===== config.mk =====
export PLATFORM = asap7
export DESIGN_NAME = spi_pwm_multich
export DESIGN_NICKNAME = d
export VERILOG_FILES = /design/src/rtl/spi_pwm_multich.sv
export SDC_FILE = /design/constraint.sdc
export NUM_CORES = 1
export LEC_CHECK = 0
export ABC_AREA = 1
export BUFFER_PORTS_ARGS = -buffer_cell BUFx2_ASAP7_75t_R
export CORE_ASPECT_RATIO = 0.6
export CORE_MARGIN = 1.2
export CORE_UTILIZATION = 60
export CORNER = TC
export CTS_CLUSTER_SIZE = 12
export DETAILED_ROUTE_END_ITERATION = 8
export GPL_ROUTABILITY_DRIVEN = 0
export PLACE_DENSITY = 0.79
export RECOVER_POWER = 25
export SYNTH_ARGS = -nofsm -noshare
export SYNTH_HDL_FRONTEND = slang
export SYNTH_SLANG_ARGS = --single-unit

===== constraint.sdc =====
# times in ps, capacitances in fF
create_clock -name clk -period 295 [get_ports clk]
set_clock_uncertainty 5 [all_clocks]
set_input_delay 73.75 -clock clk [delete_from_list [all_inputs] [get_ports clk]]
set_output_delay 73.75 -clock clk [all_outputs]
set_load 10 [all_outputs]

===== src/rtl/spi_pwm_multich.sv =====
// spi_pwm_multich: N-channel PWM generator configured through a mode-0 SPI slave.
// Period and duty writes are shadowed and only take effect on a wrap or a start event.
module spi_pwm_multich #(
  parameter int N_CH  = 4,
  parameter int CNT_W = 8
) (
  input  logic            clk,
  input  logic            rst_n,
  input  logic            spi_sclk,
  input  logic            spi_mosi,
  input  logic            spi_cs_n,
  output logic            spi_miso,
  input  logic            pwm_start_ext,
  output logic [N_CH-1:0] pwm_out
);
  localparam bit HAS_H = CNT_W > 8;
  typedef enum logic [1:0] {IDLE, CMD, DATA, DONE} state_t;
  logic [2:0] sclk_q, cs_q, ext_q;
  logic [1:0] mosi_q;
  logic sclk_rise, sclk_fall, cs_rise, cs_fall, ext_rise, mosi_s;
  state_t state;
  logic [3:0] bit_cnt;
  logic [14:0] sr;
  logic [7:0] tx_sr, rd_data, wr_data;
  logic [6:0] rd_addr, wr_addr;
  logic wr_pend;
  logic [1:0] ctrl;
  logic [N_CH-1:0] ch_en;
  logic [CNT_W-1:0] period, per_sh, cnt;
  logic [CNT_W-1:0] duty [N_CH];
  logic [CNT_W-1:0] duty_sh [N_CH];
  logic run_d, start;
  function automatic logic [CNT_W-1:0] put(logic [CNT_W-1:0] v, logic hi, logic [7:0] d);
    logic [15:0] t;
    t = 16'(v);
    if (hi) t[15:8] = d;
    else t[7:0] = d;
    return t[CNT_W-1:0];
  endfunction
  function automatic logic [7:0] get(logic [CNT_W-1:0] v, logic hi);
    logic [15:0] t;
    t = 16'(v);
    return hi ? t[15:8] : t[7:0];
  endfunction
  always_ff @(posedge clk or negedge rst_n)
    if (!rst_n) begin
      sclk_q <= '0;
      cs_q   <= '0;
      ext_q  <= '0;
      mosi_q <= '0;
    end else begin
      sclk_q <= {sclk_q[1:0], spi_sclk};
      cs_q   <= {cs_q[1:0], spi_cs_n};
      ext_q  <= {ext_q[1:0], pwm_start_ext};
      mosi_q <= {mosi_q[0], spi_mosi};
    end
  assign sclk_rise = sclk_q[1] & ~sclk_q[2];
  assign sclk_fall = ~sclk_q[1] & sclk_q[2];
  assign cs_rise   = cs_q[1] & ~cs_q[2];
  assign cs_fall   = ~cs_q[1] & cs_q[2];
  assign ext_rise  = ext_q[1] & ~ext_q[2];
  assign mosi_s    = mosi_q[1];
  // At the 8th rise the command byte is the seven shifted bits plus the bit arriving now
  assign rd_addr = {sr[5:0], mosi_s};
  always_comb begin
    rd_data = '0;
    if (rd_addr == 7'h00) rd_data = {6'd0, ctrl};
    if (rd_addr == 7'h01) rd_data = 8'(ch_en);
    if (rd_addr == 7'h02) rd_data = get(period, 1'b0);
    if (rd_addr == 7'h03 && HAS_H) rd_data = get(period, 1'b1);
    for (int c = 0; c < N_CH; c++) begin
      if (rd_addr == 7'(16 + 2*c)) rd_data = get(duty[c], 1'b0);
      if (rd_addr == 7'(17 + 2*c) && HAS_H) rd_data = get(duty[c], 1'b1);
    end
  end
  always_ff @(posedge clk or negedge rst_n)
    if (!rst_n) begin
      state    <= IDLE;
      bit_cnt  <= '0;
      sr       <= '0;
      tx_sr    <= '0;
      spi_miso <= 1'b0;
      wr_pend  <= 1'b0;
      wr_addr  <= '0;
      wr_data  <= '0;
    end else begin
      wr_pend <= 1'b0;
      if (cs_rise) begin
        state    <= IDLE;
        spi_miso <= 1'b0;
      end else if (state == IDLE) begin
        if (cs_fall) begin
          state   <= CMD;
          bit_cnt <= '0;
        end
      end else if (state != DONE && sclk_rise) begin
        sr      <= {sr[13:0], mosi_s};
        bit_cnt <= bit_cnt + 1'b1;
        if (bit_cnt == 4'd7) begin
          state <= DATA;
          tx_sr <= sr[6] ? 8'h00 : rd_data;
        end
        if (bit_cnt == 4'd15) begin
          state   <= DONE;
          wr_pend <= sr[14];
          wr_addr <= sr[13:7];
          wr_data <= {sr[6:0], mosi_s};
        end
      end else if (state == DATA && sclk_fall) begin
        spi_miso <= tx_sr[7];
        tx_sr    <= {tx_sr[6:0], 1'b0};
      end
    end
  always_ff @(posedge clk or negedge rst_n)
    if (!rst_n) begin
      ctrl   <= '0;
      ch_en  <= '0;
      period <= '0;
      duty   <= '{default: '0};
    end else if (wr_pend) begin
      if (wr_addr == 7'h00) ctrl <= wr_data[1:0];
      if (wr_addr == 7'h01) ch_en <= wr_data[N_CH-1:0];
      if (wr_addr == 7'h02) period <= put(period, 1'b0, wr_data);
      if (wr_addr == 7'h03 && HAS_H) period <= put(period, 1'b1, wr_data);
      for (int c = 0; c < N_CH; c++) begin
        if (wr_addr == 7'(16 + 2*c)) duty[c] <= put(duty[c], 1'b0, wr_data);
        if (wr_addr == 7'(17 + 2*c) && HAS_H) duty[c] <= put(duty[c], 1'b1, wr_data);
      end
    end
  assign start = ctrl[0] & (~run_d | (ctrl[1] & ext_rise));
  always_ff @(posedge clk or negedge rst_n)
    if (!rst_n) begin
      run_d   <= 1'b0;
      cnt     <= '0;
      per_sh  <= '0;
      duty_sh <= '{default: '0};
      pwm_out <= '0;
    end else begin
      run_d <= ctrl[0];
      if (!ctrl[0]) cnt <= '0;
      else if (start || cnt == per_sh) begin
        cnt     <= '0;
        per_sh  <= period;
        duty_sh <= duty;
      end else cnt <= cnt + 1'b1;
      for (int c = 0; c < N_CH; c++)
        pwm_out[c] <= ctrl[0] & ch_en[c] & (cnt < duty_sh[c]);
    end
endmodule


==> impl_results.md, run 1 <==
- RSZ-0062 raised after global routing: true
- Internal Pwr Total: 795 uW
- Syn_area_per_cell: 0.146 um^2
- DRT iter0 DRCs: 204
- Post-route cell area: 140 um^2
- Final hold viol count: 0
- CP Data Arrival Time: 347 ps
- Status: completed
- WHS Endpoint: sclk_q[0]
- Max cap viols: 0
- Post-route DRC: 0
- Final Worst Setup Slack: 7.56 ps
- Fill cells: 1051
- CTS tree: built
- Slew @ Worst Pin: 258 ps
- Largest net degree at the start of global routing: 53
- Clk network pwr share: 44.1%
- Critical Path Sink Type: flip-flop
- Crit path max fanout: 34
- Die area: 282 um^2
- P per Cell Area: 8880 nW/um^2
- Fin crit period: 287 ps
- Post-synth cell types: 36
- Rel. slew slack: 19.2%
- Deepest clock path buffer count: 2
- Vias per cell: 7.00
- IO Port Bufs: 10
- Comb power frac: 18.9%
- Most used routing layer: M2
- Die Height: 13.5 um
- Die X-Extent: 20.9 um
- DP Worst Slack: 9.96 ps
- Hold path start: spi_sclk
- Worst r2r dst: duty_sh[13]
- Congestion Overflow GR: 0
- Hold path cells: 3
- Worst R2R Path Depth: 6
- Post-Route WL: 2330 um
- Grt M2 use: 29.0%
- Final setup vio count: 0
- Worst skew pair latency: 87 ps
- CTS sink cnt: 156
- Startpoint types: flip-flop
- #FFs+latches synth: 156
- Initial core utilization: 62.0%
- Post-route ant nets: 0
- Sw Share: 35.8%
- Clk slew on worst S/H paths: 16 ps
- Wirelength per Cell: 2.05 um
- First-pass GRT wire length: 3720 um
- GRT M4 Usage: 3.50%
- DPL Wire Length: 1740 um
- Syn. warnings: 1
- Worst reg-to-reg setup slack: 8 ps
- Worst min path class: in -> reg
- Cell area after placement: 134 um^2
- Via count: 7978
- Critical path class: reg -> reg
- CP Data Required Time: 354 ps
- Gate count of the mapped netlist: 843
- Worst Hold Slack: 16.6 ps
- NetSw: 444 uW
- Tcrit/Tclk final: 97.4%
- Root buf cell: BUFx4
- Seq/Total Area, Yosys: 48.0%
- Slew Viols, Final: 0
- Total track usage: 10.5%
- DRT Pass-1 Iters: 4
- Area of the mapped netlist: 123 um^2
- Number of top-level pins: 11
- H-tree levels: 4
- Ant. Diodes: 0
- Layout area overhead: 13.4%
- Fin nets: 1053
- Vias in the first global route: 6917
- Core area: 199 um^2
- Row cnt: 40
- Leak pwr: 0.106 uW
- Power share of the sequential group: 37.0%
- TritonCTS Buffers: 17
- R2r startpoint: cnt[0]
- Fmax: 3480 MHz
- Share of post-route cells with drive strength above 1: 17.4%
- Peak supply drop: 5.54 mV
- M3 Use GR: 17.8%
-- through the flow --
step / utilization, % / setup TNS (ps) / power, uW / cells
floorplan: - / 0 / 640 / 998
global placement: 67.3 / 0 / 697 / 1096
detailed placement: 67.3 / 0 / 699 / 1096
CTS: 70.2 / 0 / 1240 / 1137
global route: 70.2 / -0.518 / 1270 / 1140
finish: 70.2 / 0 / 1240 / 1140
-- logic make-up (layout without fill, tap and decap cells) --
family	Yosys count	in the layout	share of synthesized area [%]
compound gates	235	235	20.8
other cells	1	156	0.0355
flops	156	156	48.0
xor+xnor	26	26	3.38
fa+ha+maj	11	11	1.17
simple gates	240	240	18.6
buf+inv	174	236	8.08
-- worst max-delay path: stages (launching register included) --
cell and delay (ps):
DFFASRHQNx1 82, XNOR2x2 44, AND3x1 21, AOI21x1 18, BUFx6f 34, OAI21x1 23
OAI21x1 13
-- worst max path at each step --
stage | end | cells after the start | start | slack, ps
final | duty_sh[13] | 6 | cnt[0] | 8
after global routing | wr_data[2] | 8 | state[1] | -0.5
after detailed placement | wr_addr[0] | 8 | state[1] | 10
after global placement | bit_cnt[1] | 10 | state[1] | 16
after floorplan | wr_addr[3] | 7 | state[1] | 17
after CTS | wr_addr[3] | 8 | state[1] | 4
-- Yosys cell counts --
cell,n,share of area [%]
DFFASRHQNx1,156,48
INVx1,131,4.7
OAI21x1,105,9.9
NOR2x1,104,7.4
AO21x1,77,5.5
NAND2x1,60,4.3
AOI21x1,25,2.4
XNOR2x2,19,2.5
AND2x2,16,1.1
AND3x1,15,1.1
BUFx6f,12,1.4
BUFx2,11,0.65
MAJx2,11,1.2
OA21x2,11,0.91
BUFx3,9,0.64
AND4x1,8,0.66
NAND3x1,8,1.0
NAND2x2,7,0.83
OAI22x1,7,0.83
OR3x1,7,0.50
XOR2x2,7,0.91
AOI22x1,6,0.71
INVx2,6,0.28
NOR3x1,6,0.78
NOR2x2,4,0.47
AOI211x1,3,0.43
BUFx4,3,0.25
AND2x4,1,0.12
AND5x1,1,0.095
AO22x1,1,0.11
BUFx4f,1,0.095
BUFx5,1,0.095
OR2x2,1,0.071
OR3x2,1,0.083
OR4x1,1,0.083
TIEHIx1,1,0.035
-- layout make-up --
cell class	instances	area, um^2	area share (%)
inverter	137	6.09	4.36
clock inverter	11	1.25	0.898
timing repair buffer	67	6.08	4.35
clock buffer	21	3.89	2.79
sequential	156	59.1	42.3
multi-input combinational	512	54.1	38.7
tap	80	2.33	1.67
tie	156	6.82	4.88
-- per-layer routing --
| metal | part of all wire [%] | vias up | wire length (um) |
|---|---|---|---|
| M5 | 1.2 | 2 | 27 |
| M6 | 0.39 | 0 | 9 |
| M4 | 15 | 33 | 344 |
| M3 | 44 | 592 | 1030 |
| M7 | 0 | - | 0 |
| M1 | - | 2938 | - |
| M2 | 39 | 4413 | 919 |
-- repair_timing --
action	CTS	global route
resized for setup	0	1
hold buffers	9	0
endpoints found under the setup margin	0	25
endpoints found under the hold margin	6	0
setup buffers	0	3
-- state kept, by name (all words and copies together) (netlist names), 4 cells and up --
register and cells:
sr 15, duty 32, bit_cnt 4, cnt 8, per_sh 8, tx_sr 8
wr_data 8, pwm_out 4, ch_en 4, wr_addr 7, duty_sh 32, period 8
-- cells in the final DEF, fill, tap and decap left out, drive strengths merged, types with 3 or more instances in the layout --
master,instances
AND2,17
AND3,15
AND4,8
AO21,77
AOI21,25
AOI211,3
AOI22,6
BUF,88
DFFASRHQN,156
INV,147
MAJ,11
NAND2,67
NAND3,8
NOR2,108
NOR3,6
OA21,11
OAI21,105
OAI22,7
OR3,8
TIEHI,156
XNOR2,19
XOR2,7
-- power groups by stage --
| stage | registers [uW] | clock network, uW | logic [uW] |
|---|---|---|---|
| floorplan | 453 | 0 | 186 |
| global placement | 468 | 0 | 229 |
| detailed placement | 468 | 0 | 231 |
| CTS | 459 | 549 | 234 |
| global route | 460 | 568 | 246 |
| finish | 458 | 547 | 234 |
(Power assumes the default switching activity.)
==> run 2: changes to the inputs <==
==> constraint.sdc (replaced) <==
# times in ps, capacitances in fF
create_clock -name clk -period 365 [get_ports clk]
set_clock_uncertainty 5 [all_clocks]
set_input_delay 91.25 -clock clk [delete_from_list [all_inputs] [get_ports clk]]
set_output_delay 91.25 -clock clk [all_outputs]
set_load 10 [all_outputs]
==> run 2 against run 1 <==
Compared with the run above: power shrank 20%; utilization shrank 1.6 points; sequential cell count is the same; count of clock-buffer cells in the layout is the same; cell count shrank 2.6%; global-route usage shrank 0.35 points; sequential share of layout area grew 0.97 points; worst setup slack gained 34 ps; first-iteration DRC count shrank 20%; fmax shrank 11%.
==> impl_results.md, run 2 (synthesis gave the netlist of run 1 again) <==
- Status: completed
- Worst reg-to-reg setup slack: 41 ps (+34 ps)
- Worst R2R Path Depth: 7 (+1)
- DRT Pass-1 Iters: 4 (unchanged)
- Die X-Extent: 20.9 um (unchanged)
- Vias in the first global route: 6860 (-0.82%)
- Slew Viols, Final: 0 (unchanged)
- Vias per cell: 7.02 (+0.31%)
- Critical path class: reg -> reg
- Critical Path Sink Type: flip-flop
- Initial core utilization: 62.0% (unchanged)
- Layout area overhead: 10.8%
- GRT M4 Usage: 2.84% (-0.66 points)
- Grt M2 use: 27.5% (-1.5 points)
- Setup TNS: 0 ps (unchanged)
- DPL Wire Length: 1720 um (-1.1%)
- Leak pwr: 0.100 uW (-5.8%)
- Ant. Diodes: 0 (unchanged)
- Row cnt: 40 (unchanged)
- Max cap viols: 0 (unchanged)
- Worst min path class: in -> reg
- Worst skew pair latency: 88 ps (about the same)
- H-tree levels: 4 (unchanged)
- Die area: 282 um^2 (unchanged)
- Number of top-level pins: 11 (unchanged)
- TritonCTS Buffers: 17 (unchanged)
- Die Height: 13.5 um (unchanged)
- Via count: 7792 (-2.3%)
- Wirelength per Cell: 2.04 um (-0.51%)
- DR WL M4: 314 um (-8.7%)
- Area of the multi-input gates: 54.1 um^2 (unchanged)
- Final setup vio count: 0 (unchanged)
- CTS tree: built
- CP Capture Point: sr[13]
- CTS sink cnt: 156 (unchanged)
- Core area: 199 um^2 (unchanged)
- Largest net degree at the start of global routing: 47 (-11%)
- Fmax: 3090 MHz (-11%)
- Final hold viol count: 0 (unchanged)
- Rel. slew slack: 24.3% (+5.0 points)
- Fin nets: 1023 (-2.8%)
- R2r startpoint: state[0]
- Post-Route WL: 2260 um (-3.1%)
- P per Cell Area: 7230 nW/um^2 (-19%)
- Fin crit period: 324 ps (+36.1 ps)
- M3 Use GR: 18.1% (+0.21 points)
- Post-CTS setup buffers: 0 (unchanged)
- Startpoint types: flip-flop
- CP Data Required Time: 425 ps (+71 ps)
- Post-route ant nets: 0 (unchanged)
- Congestion Overflow GR: 0 (unchanged)
- Clk slew on worst S/H paths: 20 ps (+4 ps)
- Worst r2r dst: sr[13]
- Total track usage: 10.2% (-0.35 points)
- Share of post-route cells with drive strength above 1: 14.9% (-2.5 points)
- Most used routing layer: M2
- Tcrit/Tclk final: 88.6% (-8.8 points)
- Regs by FF count: duty: 32 flops, duty_sh: 32 flops, sr: 15 flops
- Peak supply drop: 3.85 mV (-31%)
- CP Data Arrival Time: 384 ps (+37 ps)
- Fill cells: 1007 (-4.2%)
- WL M3: 1020 um (-1.3%)
- First-pass GRT wire length: 3600 um (-3.2%)
- Slew @ Worst Pin: 242 ps (-16.0 ps)
- DRT iter0 DRCs: 164 (-20%)
- RSZ-0062 raised after global routing: false
- Root buf cell: BUFx4
- Total power: 988 uW (-20%)
- Crit path max fanout: 23 (-32%)
- Commonest non-fill, non-tap cells in the layout: DFFASRHQNx1, TIEHIx1, INVx1
- Register area: 59.1 um^2 (unchanged)
- IO Port Bufs: 10 (unchanged)
- Crit path launch: state[0]
- WL M2: 896 um (-2.5%)
- Deepest clock path buffer count: 2 (unchanged)
- Post-route DRC: 0 (unchanged)
==> run 2: cell types whose count changed in the layout (fill, tap and decap cells not counted), sizes merged <==
cell     delta
BUF        -30
CKINVDC     -1
INV         +1
==> run 2: area by class of cell <==
class                      count  area share [%]
sequential                   156            43.3
multi-input combinational    512            39.6
tie                          156            5.00
inverter                     137            4.45
clock buffer                  21            2.97
timing repair buffer          37            2.23
tap                           80            1.71
clock inverter                11           0.737
==> run 2: worst min-delay path by stage <==
stage / from / endpoint / slack, ps / cells after the start
detailed placement: sclk_q[0] / sclk_q[1] / 43 / 1
global placement: sclk_q[0] / sclk_q[1] / 42 / 1
floorplan: cs_q[0] / cs_q[1] / 42 / 1
finish: pwm_start_ext / ext_q[0] / 15 / 2
global route: pwm_start_ext / ext_q[0] / 10 / 2
CTS: pwm_start_ext / ext_q[0] / 15 / 2
==> run 2: routing by layer <==
metal	vias up	part of all wire, %
M1	2878	-
M2	4359	40
M3	520	45
M4	33	14
M5	2	1.3
M6	0	0
M7	-	0
==> run 2: where the power goes <==
group,internal (uW),switching (uW),total [uW]
Clock,244,207,451
Sequential,338,35.4,374
Combinational,52.5,110,163
==> run 2: metrics by stage <==
step,utilization (%),cell area (um^2),instances,hold WS [ps],setup WS (ps)
4_1_cts,68.7,137,1110,14.8,44.2
3_3_place_gp,66.0,131,1074,41.8,57.4
6_report,68.7,137,1110,15.0,41.4
5_1_grt,68.7,137,1110,9.86,31.3
2_1_floorplan,-,130,998,41.6,86.6
3_5_place_dp,66.0,131,1074,43.0,48.1
==> run 2: what timing repair did <==
action                    4_1_cts  5_1_grt
hold buffers                    4        0
gates resized for setup         0        0
hold endpoints to repair        4        0
==> run 2: worst max-delay path, cell delays in order (launching register included) <==
cell	delay, ps
DFFASRHQNx1	70
AND2x2	32
NOR2x1	29
NAND2x2	22
BUFx3	44
INVx1	55
NOR2x1	20
AO21x1	20
==> run 3: changes to the inputs <==
--- a/config.mk
+++ b/config.mk
@@ -9,13 +9,14 @@
 export BUFFER_PORTS_ARGS = -buffer_cell BUFx2_ASAP7_75t_R
 export CORE_ASPECT_RATIO = 0.6
 export CORE_MARGIN = 1.2
-export CORE_UTILIZATION = 60
+export CORE_UTILIZATION = 57
 export CORNER = TC
 export CTS_CLUSTER_SIZE = 12
 export DETAILED_ROUTE_END_ITERATION = 8
 export GPL_ROUTABILITY_DRIVEN = 0
-export PLACE_DENSITY = 0.79
+export PLACE_DENSITY = 0.78
 export RECOVER_POWER = 25
+export REMOVE_ABC_BUFFERS = 1
 export SYNTH_ARGS = -nofsm -noshare
 export SYNTH_HDL_FRONTEND = slang
 export SYNTH_SLANG_ARGS = --single-unit
==> constraint.sdc (replaced) <==
# times in ps, capacitances in fF
create_clock -name clk -period 260 [get_ports clk]
set_clock_uncertainty 5 [all_clocks]
set_input_delay 65 -clock clk [delete_from_list [all_inputs] [get_ports clk]]
set_output_delay 65 -clock clk [all_outputs]
set_load 10 [all_outputs]
==> run 3 against run 2 <==
Compared with the run above: the flow now finishes with violations (setup timing); sequential cell count unchanged; count of clock-buffer cells in the layout decreased by 1; non-clock buffer count rose by 88; utilization rose by 1.8 points; global-route usage grew 0.11 points; largest cell class unchanged.
==> impl_results.md, run 3 (synthesis gave the netlist of run 1 again) <==
- Status: complete, but fails checks
- Failing checks: setup timing
- Post-Route WL: 2430 um (+7.6%)
- Post-route ant nets: 0 (unchanged)
- Critical path class: reg -> reg
- Fin nets: 1112 (+8.7%)
- Total track usage: 10.3% (+0.11 points)
- CTS tree: built
- Worst skew pair latency: 86 ps (-2 ps)
- Final Worst Setup Slack: -10.8 ps (-52.2 ps)
- H-tree levels: 4 (unchanged)
- Layout area overhead: 19.6%
- Row cnt: 41 (+2.5%)
- CP Data Arrival Time: 332 ps (-52 ps)
- Internal Pwr Total: 987 uW (+56%)
- Fill cells: 1094 (+8.6%)
- Regs by FF count: duty: 32 flops, duty_sh: 32 flops, sr: 15 flops
- Ant. Diodes: 0 (unchanged)
- Die Height: 13.8 um (+2.1%)
- DRT Pass-1 Iters: 3 (-1)
- Die X-Extent: 21.4 um (+2.3%)
- DP Cell Count: 1137 (+5.9%)
- IO Port Bufs: 10 (unchanged)
- Vias per cell: 6.95 (-0.99%)
- RSZ-0062 raised after global routing: true
- Rel. slew slack: 2.74% (-22 points)
- DP Worst Slack: -7.96 ps (-56.1 ps)
- TritonCTS Buffers: 17 (unchanged)
- Comb power frac: 25.0% (+8.5 points)
- Final Non-Filler Cells: 1201 (+8.2%)
- Deepest clock path buffer count: 2 (unchanged)
- Die area: 295 um^2 (+4.5%)
- Via count: 8347 (+7.1%)
- Max cap viols: 0 (unchanged)
- Peak supply drop: 5.00 mV (+30%)
- Vias in the first global route: 7282 (+6.2%)
- Critical Path Sink Type: flip-flop
- Sw Share: 35.2% (-0.53 points)
- Slew @ Worst Pin: 311 ps (+68.8 ps)
- Post-route DRC: 0 (unchanged)
- Commonest non-fill, non-tap cells in the layout: DFFASRHQNx1, TIEHIx1, INVx1
- Initial core utilization: 58.9% (-3.1 points)
- Worst Hold Slack: 8.76 ps (-6.21 ps)
- Clk slew on worst S/H paths: 17 ps (-3 ps)
- Fmax: 3690 MHz (+19%)
- CTS sink cnt: 156 (unchanged)
- Root buf cell: BUFx4
- Largest net degree at the start of global routing: 59 (+26%)
- Register area: 59.1 um^2 (unchanged)
- Power share of the sequential group: 33.7% (-4.1 points)
- Leak pwr: 0.123 uW (+22%)
- Fin crit period: 271 ps (-52.8 ps)
- Worst min path class: in -> reg
- DRT iter0 DRCs: 257 (+57%)
- Tcrit/Tclk final: 104% (+15 points)
- DPL Wire Length: 1830 um (+6.2%)
- Congestion Overflow GR: 0 (unchanged)
- NetSw: 537 uW (+52%)
- P per Cell Area: 10300 nW/um^2 (+43%)
- Area of the multi-input gates: 55.1 um^2 (+1.8%)
- Clk network pwr share: 41.2% (-4.4 points)
- Crit path max fanout: 8 (-65%)
- Share of post-route cells with drive strength above 1: 23.0% (+8.1 points)
- Final setup vio count: 49 (+49)
- Slew Viols, Final: 0 (unchanged)
- Final hold viol count: 0 (unchanged)
- Number of top-level pins: 11 (unchanged)
- First-pass GRT wire length: 3860 um (+7.2%)
- Wirelength per Cell: 2.02 um (-0.54%)
- CP Data Required Time: 321 ps (-104 ps)
- Core area: 209 um^2 (+5.2%)
- Startpoint types: flip-flop
run 3: changes by cell type in the layout (fill, tap and decap cells not counted), sizes merged:
cell	before	now
BUF	58	145
INV	148	149
NAND2	67	68
run 3: layout make-up:
class                           instances  area share [%]
Tap cell                               82            1.62
Clock buffer                           20            2.68
Clock inverter                         12           0.712
Tie cell                              156            4.63
Multi-Input combinational cell        513            37.4
Sequential cell                       156            40.1
Timing Repair Buffer                  125            8.68
Inverter                              137            4.18
run 3: metrics by stage:
stage / area, um^2 / power (uW) / setup TNS [ps] / utilization [%]
2_1_floorplan: 126 / 715 / -19494 / -
3_3_place_gp: 138 / 843 / -179 / 66.0
3_5_place_dp: 138 / 847 / -252 / 66.0
4_1_cts: 146 / 1510 / -97.6 / 69.9
5_1_grt: 147 / 1570 / -609 / 70.4
6_report: 147 / 1520 / -257 / 70.4
run 3: power groups by stage:
stage / logic [uW] / clock network, uW / registers (uW)
2_1_floorplan: 185 / 0 / 531
3_3_place_gp: 317 / 0 / 527
3_5_place_dp: 320 / 0 / 528
4_1_cts: 361 / 632 / 514
5_1_grt: 400 / 655 / 517
6_report: 382 / 628 / 514
run 3: per-layer routing:
| layer | global-route usage [%] | vias to the layer above | wire length [um] |
|---|---|---|---|
| M3 | 17.0 | 583 | 1030 |
| M1 | - | 3057 | - |
| M2 | 29.6 | 4677 | 1040 |
| M6 | 0 | 0 | 0 |
| M5 | 1.55 | 0 | 26 |
| M4 | 3.09 | 30 | 329 |
| M7 | 0 | - | 0 |
run 3: worst max-delay path, cell delays in order, from the launching register on:
cell         delay, ps
DFFASRHQNx1         67
INVx2               16
NAND2x2             19
AND2x4              24
NAND2x2              9
OR3x2               42
BUFx6f              29
NAND2x1             13
OA21x2              22
run 3: final timing paths:
| kind | start | endpoint | slack [ps] | depth (start not counted) |
|---|---|---|---|---|
| max | state[1] | wr_addr[3] | -11 | 8 |
| min | spi_mosi | mosi_q[0] | 9 | 3 |
| max reg2reg | state[1] | wr_addr[3] | -11 | 8 |
| min reg2reg | mosi_q[0] | mosi_q[1] | 39 | 1 |
| max in group asynchronous | rst_n | cnt[3] | 50 | 4 |
| min in group asynchronous | rst_n | ch_en[0] | 17 | 3 |
run 3: what timing repair did:
item | in CTS | in global routing
cloned | 3 | 0
hold buffers | 11 | 0
setup buffers | 13 | 5
pin swaps | 4 | 15
endpoints found under the setup margin | 76 | 89
hold endpoints to repair | 28 | 0
gates resized for setup | 18 | 22
